File: config.mk
export PLATFORM = ihp-sg13g2
export DESIGN_NAME = dispatch_nway
export DESIGN_NICKNAME = d
export VERILOG_FILES = /design/src/rtl/common_pkg.sv /design/src/rtl/dispatch_alloc.sv /design/src/rtl/dispatch_nway.sv
export SDC_FILE = /design/constraint.sdc
export NUM_CORES = 1
export LEC_CHECK = 0
export ABC_AREA = 0
export BUFFER_PORTS_ARGS = -buffer_cell sg13g2_buf_2
export CAP_MARGIN = 20
export CORE_MARGIN = 20
export CORE_UTILIZATION = 46
export DETAILED_ROUTE_END_ITERATION = 7
export PLACE_DENSITY_LB_ADDON = 0.15
export SLEW_MARGIN = 5
export SYNTH_ARGS = -nofsm -noshare
export SYNTH_HDL_FRONTEND = slang
export SYNTH_SLANG_ARGS = --single-unit
File: constraint.sdc
create_clock -name clk -period 3.09 [get_ports clk]
set_input_delay 0.7725 -clock clk [delete_from_list [all_inputs] [get_ports clk]]
set_output_delay 0.7725 -clock clk [all_outputs]
set_load 0.1 [all_outputs]
File: src/rtl/common_pkg.sv
// Shared pipeline types and widths: instruction payload, control bits and sizing constants.
package common;

  localparam int unsigned ROB_WIDTH      = 4;
  localparam int unsigned PRF_WIDTH      = 6;
  localparam int unsigned DISPATCH_WIDTH = 2;

  typedef struct packed {
    logic is_valid;
    logic mem_read;
    logic mem_write;
    logic reg_write;
  } control_type;

  typedef struct packed {
    control_type          control;
    logic [PRF_WIDTH-1:0] T;
    logic [PRF_WIDTH-1:0] T_old;
    logic [PRF_WIDTH-1:0] prf_rs1;
    logic [PRF_WIDTH-1:0] prf_rs2;
  } ir_is_type;

  function automatic logic is_mem_op(control_type c);
    return c.mem_read | c.mem_write;
  endfunction

endpackage

File: src/rtl/dispatch_alloc.sv
// In-order prefix allocation: picks the dispatching lanes against ROB/ISQ credits and
// assigns consecutive ROB ids starting at rob_tail.
module dispatch_alloc
  import common::*;
#(
  parameter int unsigned DW     = DISPATCH_WIDTH,
  parameter int unsigned LEFT_W = 4
) (
  input  logic [DW-1:0]              pend,
  input  logic [DW-1:0]              is_mem,
  input  logic [LEFT_W-1:0]          rob_left,
  input  logic [LEFT_W-1:0]          intisq_left,
  input  logic [LEFT_W-1:0]          memisq_left,
  input  logic [ROB_WIDTH:0]         rob_tail,
  output logic [DW-1:0]              disp,
  output logic [DW-1:0][ROB_WIDTH:0] robid
);

  // Counters hold up to DW (<= 8) and must compare against any LEFT_W value.
  localparam int unsigned CW = LEFT_W + 4;

  logic [CW-1:0] n_rob, n_int, n_mem;
  logic          blocked;

  always_comb begin
    disp    = '0;
    robid   = '0;
    n_rob   = '0;
    n_int   = '0;
    n_mem   = '0;
    blocked = 1'b0;
    for (int i = 0; i < DW; i++) begin
      robid[i] = rob_tail + (ROB_WIDTH + 1)'(n_rob);
      if (pend[i] && !blocked) begin
        if ((n_rob + CW'(1) <= CW'(rob_left)) &&
            (is_mem[i] ? (n_mem + CW'(1) <= CW'(memisq_left))
                       : (n_int + CW'(1) <= CW'(intisq_left)))) begin
          disp[i] = 1'b1;
          n_rob   = n_rob + CW'(1);
          if (is_mem[i]) n_mem = n_mem + CW'(1);
          else           n_int = n_int + CW'(1);
        end else begin
          // First shortfall stops every younger lane to keep dispatch in order.
          blocked = 1'b1;
        end
      end
    end
  end

endmodule

File: src/rtl/dispatch_nway.sv
// N-wide dispatch stage holding one renamed group; optional stall/partial counters
// are enabled with macro DISPATCH_STATS_EN.
module dispatch_nway
  import common::*;
#(
  parameter int unsigned DW     = DISPATCH_WIDTH,
  parameter int unsigned LEFT_W = 4
) (
  input  logic                          clk,
  input  logic                          reset,
  input  logic                          in_valid,
  output logic                          in_ready,
  input  ir_is_type [DW-1:0]            in_ir,
  input  logic [LEFT_W-1:0]             rob_left,
  input  logic [LEFT_W-1:0]             intisq_left,
  input  logic [LEFT_W-1:0]             memisq_left,
  input  logic [ROB_WIDTH:0]            rob_tail,
  output logic [DW-1:0][PRF_WIDTH-1:0]  src1_tag,
  output logic [DW-1:0][PRF_WIDTH-1:0]  src2_tag,
  input  logic [DW-1:0]                 src1_busy,
  input  logic [DW-1:0]                 src2_busy,
  output logic [DW-1:0]                 disp_valid_rob,
  output logic [DW-1:0]                 disp_valid_intisq,
  output logic [DW-1:0]                 disp_valid_memisq,
  output ir_is_type [DW-1:0]            disp_ir,
  output logic [DW-1:0][ROB_WIDTH:0]    disp_robid,
  output logic [DW-1:0]                 disp_src1_busy,
  output logic [DW-1:0]                 disp_src2_busy,
`ifdef DISPATCH_STATS_EN
  output logic [31:0]                   stall_cycles,
  output logic [31:0]                   partial_cycles,
`endif
  input  logic                          flush_valid
);

  ir_is_type [DW-1:0] grp_ir_q;
  logic [DW-1:0]      grp_pend_q;
  logic [DW-1:0]      pend_eff, is_mem, disp, load_pend;
  logic               accept;

  always_comb begin
    for (int i = 0; i < DW; i++) begin
      is_mem[i]    = is_mem_op(grp_ir_q[i].control);
      src1_tag[i]  = grp_ir_q[i].prf_rs1;
      src2_tag[i]  = grp_ir_q[i].prf_rs2;
      load_pend[i] = in_ir[i].control.is_valid;
    end
  end

  // Flush suppresses allocation entirely so no strobe can leak out that cycle.
  assign pend_eff = flush_valid ? '0 : grp_pend_q;

  dispatch_alloc #(
    .DW    (DW),
    .LEFT_W(LEFT_W)
  ) u_alloc (
    .pend       (pend_eff),
    .is_mem     (is_mem),
    .rob_left   (rob_left),
    .intisq_left(intisq_left),
    .memisq_left(memisq_left),
    .rob_tail   (rob_tail),
    .disp       (disp),
    .robid      (disp_robid)
  );

  assign disp_valid_rob    = disp;
  assign disp_valid_intisq = disp & ~is_mem;
  assign disp_valid_memisq = disp & is_mem;
  assign disp_ir           = grp_ir_q;
  assign disp_src1_busy    = src1_busy;
  assign disp_src2_busy    = src2_busy;

  assign in_ready = ~flush_valid & ~|(grp_pend_q & ~disp);
  assign accept   = in_valid & in_ready;

  always_ff @(posedge clk or posedge reset) begin
    if (reset) begin
      grp_pend_q <= '0;
    end else if (flush_valid) begin
      grp_pend_q <= '0;
    end else if (accept) begin
      grp_pend_q <= load_pend;
    end else begin
      grp_pend_q <= grp_pend_q & ~disp;
    end
  end

  always_ff @(posedge clk) begin
    if (accept) grp_ir_q <= in_ir;
  end

`ifdef DISPATCH_STATS_EN
  logic stall_ev, partial_ev;
  assign stall_ev   = |grp_pend_q & ~|disp;
  assign partial_ev = |disp & |(grp_pend_q & ~disp);

  always_ff @(posedge clk or posedge reset) begin
    if (reset) begin
      stall_cycles   <= '0;
      partial_cycles <= '0;
    end else if (flush_valid) begin
      stall_cycles   <= '0;
      partial_cycles <= '0;
    end else begin
      if (stall_ev && (stall_cycles != '1))     stall_cycles   <= stall_cycles + 32'd1;
      if (partial_ev && (partial_cycles != '1)) partial_cycles <= partial_cycles + 32'd1;
    end
  end
`endif

endmodule

==> results of run 1 <==
==> path summary, 6_finish.rpt <==
kind	from	endpoint	slack (ns)	depth (start not counted)
setup / recovery	memisq_left[3]	disp_robid[7]	0.50	7
hold / removal	disp_ir[20]	disp_ir[20]	0.32	1
setup reg to reg	grp_pend_q[0]	disp_ir[35]	1.30	8
hold reg to reg	disp_ir[20]	disp_ir[20]	0.32	1
max in group asynchronous	reset	grp_pend_q[1]	2.40	2
min in group asynchronous	reset	grp_pend_q[0]	0.67	2
==> sequential cells by signal, summed over array words and instances (netlist names) <==
name        flops
disp_ir        56
grp_pend_q      2
==> kinds of logic after synthesis <==
kind of cell              after synthesis  synth area share (%)
AOI/OAI and AO/OA                       7                 1.503
xor gates and xnor gates                5                 1.467
buffers and inverters                  43                 10.38
DFF                                    58                 57.43
muxes                                  56                 20.76
other                                   1                0.1467
and+or+nand+nor                        43                 8.324
==> layer usage <==
metal   wire length [µm]  vias up  part of all wire, %  GRT usage, %
Metal5                 0        -                    0             0
Metal1                 -     1138                    -             -
Metal4                55        0                 0.49             0
Metal2              5937      884                   53         18.11
Metal3              5293       15                   47         12.57
==> cell type report <==
class	count	area, µm²	area share (%)
clock inverter	6	32.66	0.4716
sequential	58	2841	41.03
timing repair buffer	184	1651	23.84
multi-input combinational	111	1586	22.90
inverter	3	16.33	0.2358
clock buffer	17	391.9	5.659
tie	56	406.4	5.868
==> worst max-delay path: stages <==
cell      delay (ns)
buf_2           0.06
nor3_1          0.25
a221oi_1        0.18
buf_1           0.15
nand3_1         0.07
xnor2_1         0.09
buf_2           0.23
==> power breakdown <==
group          internal [mW]  switching (mW)  total, mW
combinational          0.191           0.704      0.895
clock                  0.394           0.206      0.600
sequential              1.15          0.0465       1.19
==> Yosys cell counts <==
cell type	number	share of area, %
xnor2_1	4	1.2
mux2_1	50	18
buf_1	34	5.0
nor2_1	6	0.88
or3_2	1	0.29
and2_1	3	0.55
nor2b_1	4	0.73
or2_2	1	0.22
o21ai_1	1	0.18
nand3b_1	4	1.0
buf_16	5	4.6
or3_1	1	0.26
nand2b_1	2	0.37
dfrbpq_1	58	57
a221oi_1	2	0.59
nand4_1	2	0.44
nand3_1	3	0.55
nand2_1	6	0.88
and2_2	1	0.22
xor2_1	1	0.29
mux2_2	6	2.4
buf_8	1	0.48
nor4_1	4	0.88
or2_1	1	0.18
nor3_1	3	0.55
or4_1	1	0.29
inv_1	3	0.33
a21oi_1	4	0.73
tiehi	1	0.15
==> metrics by stage <==
| stage | hold slack [ns] | area, µm² | setup TNS (ns) |
|---|---|---|---|
| global placement | 0.3079 | 6501 | 0 |
| global route | 0.3278 | 6926 | 0 |
| floorplan | 0.3078 | 5349 | -0.2641 |
| finish | 0.3165 | 6926 | 0 |
| detailed placement | 0.3092 | 6501 | 0 |
| CTS | 0.3183 | 6926 | 0 |
==> reports/results.tsv, run 1 <==
stage	metric	value	unit
pwr	worst_ir_drop_vdd	0.003006	V
timing	timing.fmax	0.3855	GHz
place	pre_cts_ws	0.4814	ns
place	gp_congestion	0.5543	
timing	fanout_violations	1	
grt	grt_pass1_wl	16060	µm
critical_path	cp-start-kind	input pin	
cts	clock-sinks	58	
pwr	p_per_area	388.0	mW/mm²
timing	fin_crit	2.594	ns
final_layout	syn_to_final_growth	39.97	%
route	ant_nets	0	
run	drv.max_cap_violation_count	0	
logic_synthesis	syn_area_per_cell	23.23	µm²
timing	timing.final.crit_share	83.94	%
route	drc_errors	0	
floorplan	core	0.01014	mm²
route	dr.pass1.iters	4	
logic_synthesis	synthCells	213	
floorplan	tapCellCount	0	
critical_path	crit_required	2.32	ns
logic_synthesis	ys.warnings.count	1	
final_layout	final_cells	435	
grt	antenna_found_initial	0	
timing	fin_skew	0.002998	ns
run_status	outcome	finished, violations left	
route	via_per_inst	4.683	
route	wl_per_cell	25.94	µm
critical_path	worst_setup_path_end_kind	output port	
cts	cts.htree.levels	4	
timing	setup_viol	0	
critical_path	crit_path_max_fanout	6	
route	vias	2037	
final_layout	diodes	0	
cts	cts_buffer_depth	2	
cts	clk_latency	0.32	ns
final_layout	nets	512	
logic_synthesis	synth_seq_cells	58	
grt	grt_max_degree	17	
floorplan	pin_count	182	
floorplan	die_h	143.7	µm
route	drt_iter0_markers	72	
floorplan	num_rows	26	
route	finalWirelength	11290	µm
final_layout	utilization	68.28	%
final_layout	num-fill-cells	502	
grt	track_usage	7.518	%
place	port_buffers	173	
place	dp_cells	412	
timing	fin_ws	0.4962	ns
final_layout	mostFrequentLayoutCells	buf_2 (174), dfrbpq_1 (58), tiehi (56)	
floorplan	die_area	0.02065	mm²
cts	cts-resized-gates	0	
floorplan	die_w	143.7	µm
timing	worst_slew_pin_slew	0.2839	ns
cts	cts_root_buf	buf_4	
cts	hold_buffers	0	
cts	cts_setup_buffers	0	
timing	final_hold_viol_count	0	
grt	first_global_vias	2274	
logic_synthesis	yosysUniqueCellTypes	29	
run_status	violations	max-fanout violations	
place	dp_hpwl	9695	µm
critical_path	crit_type	in -> out	
logic_synthesis	yosysSeqAreaShare	57.43	%
timing	drv_slew	0	
worst_hold_path	hold_path_class	reg -> reg	
timing	maxSlewHeadroom	88.68	%
cts	cts_buffers	17	
logic_synthesis	netlist_area	0.004948	mm²
critical_path	cp.arrival	1.82	ns
pwr	power_leakage	249.0	nW
grt	gr-total-overflow	0	
final_layout	layout_commonest_cell	buf_2	
pwr	total_power	2.687	mW
cts	clkTransAtPathRegs	0.03	ns
cts	cts_tree	done	
timing	rsz0062_at_grt	false	
final_layout	drive_above_1_share	45.98	%
floorplan	initial_utilization	48.78	%
Note: power is estimated with default switching activity, not from simulation.
==> run 2: changes to the inputs <==
--- a/config.mk
+++ b/config.mk
@@ -5,7 +5,7 @@
 export SDC_FILE = /design/constraint.sdc
 export NUM_CORES = 1
 export LEC_CHECK = 0
-export ABC_AREA = 0
+export ABC_AREA = 1
 export BUFFER_PORTS_ARGS = -buffer_cell sg13g2_buf_2
 export CAP_MARGIN = 20
 export CORE_MARGIN = 20
==> constraint.sdc (replaced) <==
create_clock -name clk -period 2.45 [get_ports clk]
set_input_delay 0.6125 -clock clk [delete_from_list [all_inputs] [get_ports clk]]
set_output_delay 0.6125 -clock clk [all_outputs]
set_load 0.1 [all_outputs]
==> reports/results.tsv, run 2 <==
stage	metric	value	unit	change
critical_path	worst_r2r_endpoint	disp_ir[52]		
cts	clock-sinks	58		unchanged
route	drt_iter0_markers	82		+14%
logic_synthesis	synth_seq_cells	58		unchanged
cts	cts.htree.levels	4		unchanged
grt	use_metal3	11.07	%	-1.5 points
route	vias	2395		+18%
cts	clk_latency	0.32	ns	about the same
logic_synthesis	synthFlopType	dfrbpq_1		
pwr	pwr-share-seq	44.9	%	+0.5 points
logic_synthesis	synth_top_area_cell	dfrbpq_1		
final_layout	largest_reg_flops	56		unchanged
final_layout	syn_to_final_growth	33.25	%	
critical_path	r2r_start	disp_ir[26]		
pwr	p_per_area	455.7	mW/mm²	+17%
grt	metal2_usage	18.54	%	+0.43 points
cts	cts_setup_buffers	0		unchanged
floorplan	core	0.01158	mm²	+14%
timing	hold_ws	0.2878	ns	-0.02875 ns
grt	grt_pass1_wl	17190	µm	+7.0%
place	gp_congestion	0.5584		+0.74%
place	dp_hpwl	10180	µm	+5.0%
logic_synthesis	netlist_area	0.005545	mm²	+12%
final_layout	utilization	63.78	%	-4.5 points
place	pre_cts_ws	0.1360	ns	-0.3454 ns
route	dr.pass1.iters	4		unchanged
critical_path	cp-start-kind	input pin		
cts	cts_buffers	17		unchanged
timing	rsz0062_at_grt	false		
pwr	swShare	36.10	%	+0.51 points
critical_path	crit_required	1.84	ns	-0.48 ns
timing	fin_skew	0.002737	ns	-0.0002607 ns
pwr	power_leakage	304.5	nW	+22%
grt	grtUsagemetal4	0.04184	%	+0.042 points
timing	timing.final.crit_share	94.88	%	
logic_synthesis	yosys-top-cells-count	inv_1 (68), dfrbpq_1 (58), nand2_2 (56)		
timing	setup_viol	0		unchanged
floorplan	initial_utilization	47.87	%	-0.91 points
route	wl_per_cell	21.07	µm	-19%
logic_synthesis	synth_top_area_share	51.24	%	-6.2 points
timing	fanout_violations	1		unchanged
pwr	total_power	3.367	mW	+25%
place	port_buffers	173		unchanged
final_layout	nets	639		+25%
final_layout	drive_above_1_share	46.44	%	+0.46 points
pwr	p_int	2.151	mW	+24%
floorplan	pin_count	182		unchanged
cts	cts-resized-gates	0		unchanged
grt	gr-total-overflow	0		unchanged
logic_synthesis	yosysMostFrequentCell	inv_1		
grt	track_usage	7.188	%	-0.33 points
timing	drv_slew	0		unchanged
place	placed_area	0.006964	mm²	+7.1%
final_layout	diodes	0		unchanged
worst_hold_path	hold_path_class	reg -> reg		
floorplan	num_rows	28		+7.7%
final_layout	design_area	0.007388	mm²	+6.7%
pwr	worst_ir_drop_vdd	0.006447	V	+110%
timing	final_hold_viol_count	0		unchanged
cts	cts_buffer_depth	2		unchanged
worst_hold_path	hold_depth	2		+1
timing	maxSlewHeadroom	90.86	%	+2.2 points
critical_path	reg2regPathDepth	14		+6
floorplan	die_area	0.02244	mm²	+8.6%
logic_synthesis	syn_area_per_cell	16.65	µm²	-28%
critical_path	crit_type	in -> out		
final_layout	mostFrequentLayoutCells	buf_2 (173), inv_1 (74), dfrbpq_1 (58)		
logic_synthesis	ys.warnings.count	1		unchanged
critical_path	crit_path_max_fanout	4		-2
run	drv.max_cap_violation_count	0		unchanged
grt	top_usage_layer	Metal2		
logic_synthesis	synthCells	333		+56%
pwr	p_sw	1.216	mW	+27%
critical_path	worst_setup_path_end_kind	output port		
route	finalWirelength	11840	µm	+4.9%
final_layout	layout_commonest_cell	buf_2		
run_status	outcome	finished, violations left		
timing	fin_crit	2.324	ns	
floorplan	tapCellCount	0		unchanged
pwr	clock_power_share	22.9	%	+0.6 points
final_layout	num-fill-cells	647		+29%
floorplan	die_h	149.8	µm	+4.2%
cts	cts_root_buf	buf_4		
grt	first_global_vias	2599		+14%
route	via_per_inst	4.262		-9.0%
pwr	combinationalPowerShare	32.2	%	-1.1 points
worst_hold_path	holdCritStartpoint	disp_ir[18]		
timing	timing.fmax	0.4302	GHz	
route	drc_errors	0		unchanged
grt	grt_max_degree	17		unchanged
critical_path	cp.arrival	1.71	ns	-0.11 ns
place	dp_cells	539		+31%
grt	antenna_found_initial	0		unchanged
worst_hold_path	whs_endpoint	disp_ir[18]		
critical_path	rrSetupSlack	0.64	ns	-0.66 ns
cts	clkTransAtPathRegs	0.03	ns	about the same
route	ant_nets	0		unchanged
timing	setup_tns	0	ns	unchanged
run_status	violations	max-fanout violations		
logic_synthesis	yosysSeqAreaShare	51.24	%	-6.2 points
cts	cts_tree	done		
logic_synthesis	yosysUniqueCellTypes	21		-28%
logic_synthesis	synth_area_leaders	dfrbpq_1 (51%), nand2_2 (11%), buf_16 (9.0%), o21ai_1 (9.0%), inv_1 (6.7%)		
final_layout	final_cells	562		+29%
cts	hold_buffers	0		unchanged
floorplan	die_w	149.8	µm	+4.2%
timing	fin_ws	0.1256	ns	-0.3707 ns
timing	worst_slew_pin_slew	0.2291	ns	-0.05478 ns
==> run 2: worst max-delay path, stage by stage <==
cell and delay [ns]:
buf_2 0.05, nor2_1 0.04, nand2_2 0.04, nor2b_1 0.04, nor2_2 0.08, nand2_2 0.09, nand2_2 0.05, nand2_2 0.08
nor2_2 0.07, nand3_1 0.19, a21oi_2 0.12, buf_2 0.24
==> run 2: kinds of logic after synthesis <==
logic type | after synthesis | share of synthesized area (%)
buf+inv | 113 | 20.26
simple gates | 99 | 17.74
compound gates | 58 | 9.588
flops | 58 | 51.24
xor+xnor | 4 | 1.047
other cells | 1 | 0.1309
==> run 2: worst max-delay path by stage <==
| stage | start | to | slack (ns) |
|---|---|---|---|
| after floorplan | intisq_left[2] | disp_robid[9] | -0.04 |
| after global placement | intisq_left[2] | disp_robid[9] | 0.19 |
| after CTS | intisq_left[3] | in_ready | 0.14 |
| after global routing | memisq_left[3] | in_ready | 0.04 |
| final | rob_left[2] | in_ready | 0.13 |
| after detailed placement | intisq_left[3] | in_ready | 0.14 |
==> run 2: cell type report <==
class / count / area (µm²) / area share (%)
Sequential cell: 58 / 2841 / 38.46
Timing Repair Buffer: 196 / 1751 / 23.70
Multi-Input combinational cell: 161 / 1595 / 21.59
Clock buffer: 17 / 391.9 / 5.305
Tie cell: 56 / 406.4 / 5.501
Inverter: 68 / 370.1 / 5.010
Clock inverter: 6 / 32.66 / 0.4420
==> run 2: layer usage <==
layer,wire [µm],vias up
Metal5,0,-
Metal4,49,0
Metal3,5165,8
Metal2,6627,966
Metal1,-,1421
==> run 2: power groups by stage <==
| stage | clock network, mW | logic [mW] | registers [mW] |
|---|---|---|---|
| 2_1_floorplan | 0 | 0.459 | 1.98 |
| 3_3_place_gp | 0 | 1.08 | 1.52 |
| 3_5_place_dp | 0 | 1.09 | 1.53 |
| 4_1_cts | 0.793 | 1.09 | 1.52 |
| 5_1_grt | 0.827 | 1.13 | 1.53 |
| 6_report | 0.770 | 1.08 | 1.51 |
==> run 3: changes to the inputs <==
--- a/config.mk
+++ b/config.mk
@@ -8,6 +8,7 @@
 export ABC_AREA = 1
 export BUFFER_PORTS_ARGS = -buffer_cell sg13g2_buf_2
 export CAP_MARGIN = 20
+export CORE_ASPECT_RATIO = 1.4
 export CORE_MARGIN = 20
 export CORE_UTILIZATION = 46
 export DETAILED_ROUTE_END_ITERATION = 7
==> reports/results.tsv, run 3 (synthesis gave the netlist of run 2 again) <==
stage	metric	value	unit	change
run_status	outcome	finished, violations left		
run_status	violations	max-fanout violations		
route	wl_metal3	4857	µm	-6.0%
worst_hold_path	hold_depth	2		unchanged
critical_path	crit_type	in -> out		
grt	grt_pass1_wl	17640	µm	+2.6%
timing	fanout_violations	1		unchanged
critical_path	worst_setup_path_end_kind	output port		
cts	clock-sinks	58		unchanged
grt	grt_max_degree	17		unchanged
route	via_per_inst	4.332		+1.6%
route	drt_iter0_markers	88		+7.3%
critical_path	reg2regPathDepth	14		unchanged
run	drv.max_cap_violation_count	0		unchanged
final_layout	drive_above_1_share	46.35	%	-0.095 points
cts	cts.htree.levels	4		unchanged
worst_hold_path	hold_path_class	reg -> reg		
timing	timing.final.crit_share	93.13	%	-1.7 points
final_layout	syn_to_final_growth	32.89	%	
place	dp_cells	538		-0.19%
cts	cts_tree	done		
critical_path	crit_required	1.84	ns	about the same
route	metal2_length	7082	µm	+6.9%
place	pre_cts_ws	0.1572	ns	+0.02120 ns
cts	clkTransAtPathRegs	0.03	ns	about the same
critical_path	worst_r2r_endpoint	disp_ir[2]		
cts	clk_latency	0.32	ns	about the same
floorplan	tapCellCount	0		unchanged
floorplan	pin_count	182		unchanged
timing	worst_slew_pin_slew	0.2262	ns	-0.002860 ns
floorplan	die_h	169.9	µm	+13%
critical_path	cp.arrival	1.67	ns	-0.04 ns
place	dp_hpwl	10360	µm	+1.8%
grt	first_global_vias	2592		-0.27%
floorplan	num_rows	33		+18%
final_layout	nets	638		-0.16%
timing	hold_ws	0.2879	ns	+0.0001450 ns
floorplan	initial_utilization	48.23	%	+0.36 points
final_layout	layout_commonest_cell	buf_2		
grt	antenna_found_initial	0		unchanged
critical_path	r2r_start	disp_ir[25]		
critical_path	cp-start-kind	input pin		
critical_path	crit_path_max_fanout	3		-1
cts	cts_setup_buffers	0		unchanged
route	drc_errors	0		unchanged
floorplan	core	0.01150	mm²	-0.75%
cts	hold_buffers	0		unchanged
pwr	power_leakage	302.1	nW	-0.80%
critical_path	rrSetupSlack	0.69	ns	+0.05 ns
critical_path	critPathSlowestCell	buf_2		
final_layout	largest_reg_flops	56		unchanged
final_layout	num-fill-cells	632		-2.3%
route	wl_per_cell	21.38	µm	+1.5%
route	dr.pass1.iters	4		unchanged
timing	setup_viol	0		unchanged
timing	fin_crit	2.282	ns	-0.04276 ns
timing	rsz0062_at_grt	false		
cts	cts_buffer_depth	2		unchanged
timing	drv_slew	0		unchanged
pwr	worst_ir_drop_vdd	0.006729	V	+4.4%
floorplan	die_w	132.8	µm	-11%
critical_path	cp_cell_sequence	buf_2 > nor2_1 > nand2_1 > nor2_2 > nor2_2 > nand2_2 > nor3_2 > nand2_2 > nor2b_2 > nand2_1 > xnor2_1 > buf_2		
final_layout	diodes	0		unchanged
final_layout	final_cells	561		-0.18%
place	gp_congestion	0.6071		+8.7%
route	vias	2430		+1.5%
timing	fin_skew	0.004541	ns	+0.001804 ns
final_layout	mostFrequentLayoutCells	buf_2 (174), inv_1 (74), dfrbpq_1 (58)		
grt	track_usage	7.347	%	+0.16 points
cts	cts_buffers	17		unchanged
route	wl_metal4	54	µm	+10%
route	ant_nets	0		unchanged
place	port_buffers	173		unchanged
critical_path	cp_num_cells	12		unchanged
timing	maxSlewHeadroom	90.98	%	+0.11 points
pwr	total_power	3.365	mW	about the same
timing	final_hold_viol_count	0		unchanged
cts	cts_root_buf	buf_4		
cts	cts-resized-gates	0		unchanged
timing	fin_ws	0.1683	ns	+0.04276 ns
worst_hold_path	whs_endpoint	disp_ir[27]		
critical_path	critical_path.n_buffers_inverters	2		unchanged
worst_hold_path	holdCritStartpoint	disp_ir[27]		
critical_path	path_delay_family	simple AND/OR/NAND/NOR gates		
pwr	p_per_area	456.7	mW/mm²	+0.21%
critical_path	cp_slowest_stage_delay	0.22	ns	-0.02 ns
floorplan	die_area	0.02256	mm²	+0.56%
timing	setup_tns	0	ns	unchanged
timing	timing.fmax	0.4383	GHz	+1.9%
route	finalWirelength	11990	µm	+1.3%
grt	gr-total-overflow	0		unchanged
## run 3: cell types whose count changed in the layout (fill, tap and decap cells not counted)
cell,before,now
buf_4,3,1
buf_2,173,174
## run 3: how the worst max path moves through the flow
stage | slack [ns] | end | from
after floorplan | -0.04 | disp_robid[9] | intisq_left[2]
final | 0.17 | disp_robid[9] | intisq_left[3]
after detailed placement | 0.16 | in_ready | intisq_left[3]
after global routing | 0.04 | disp_robid[9] | intisq_left[2]
after CTS | 0.16 | in_ready | intisq_left[3]
after global placement | 0.19 | disp_robid[9] | rob_left[2]
## run 3: power breakdown
| group | switching [mW] | internal [mW] |
|---|---|---|
| logic | 0.878 | 0.205 |
| registers | 0.0655 | 1.45 |
| clock network | 0.271 | 0.497 |
| total | 1.21 | 2.15 |
## run 3: worst reg2reg max path: stages (launching register included)
cell	delay, ns
dfrbpq_1	0.22
nor2_2	0.08
nand2b_2	0.04
nor2_2	0.03
nor2_2	0.08
nand2_2	0.09
nand2_2	0.05
nand2_2	0.07
nor2_2	0.06
nand3_1	0.18
a21oi_2	0.11
nand2_2	0.12
buf_1	0.18
buf_1	0.19
o21ai_1	0.12
## run 3: final cells by class
class                           instances  area, µm²  area share, %
Sequential cell                        58       2841          38.56
Timing Repair Buffer                  195       1731          23.49
Multi-Input combinational cell        161       1595          21.64
Tie cell                               56      406.4          5.516
Clock buffer                           17      391.9          5.319
Inverter                               68      370.1          5.023
Clock inverter                          6      32.66         0.4432
## run 3: routing by layer
layer   vias to the layer above  share of wire (%)  global-route usage [%]
Metal2                      991                 59                   19.90
Metal5                        -                  0                       0
Metal3                       13                 40                   10.68
Metal1                     1426                  -                       -
Metal4                        0               0.45                       0
## run 3: stage by stage
stage / area [µm²] / util, %
after global placement: 6944 / 60.40
after floorplan: 5966 / -
after detailed placement: 6944 / 60.40
final: 7368 / 64.09
after CTS: 7368 / 64.09
after global routing: 7368 / 64.09
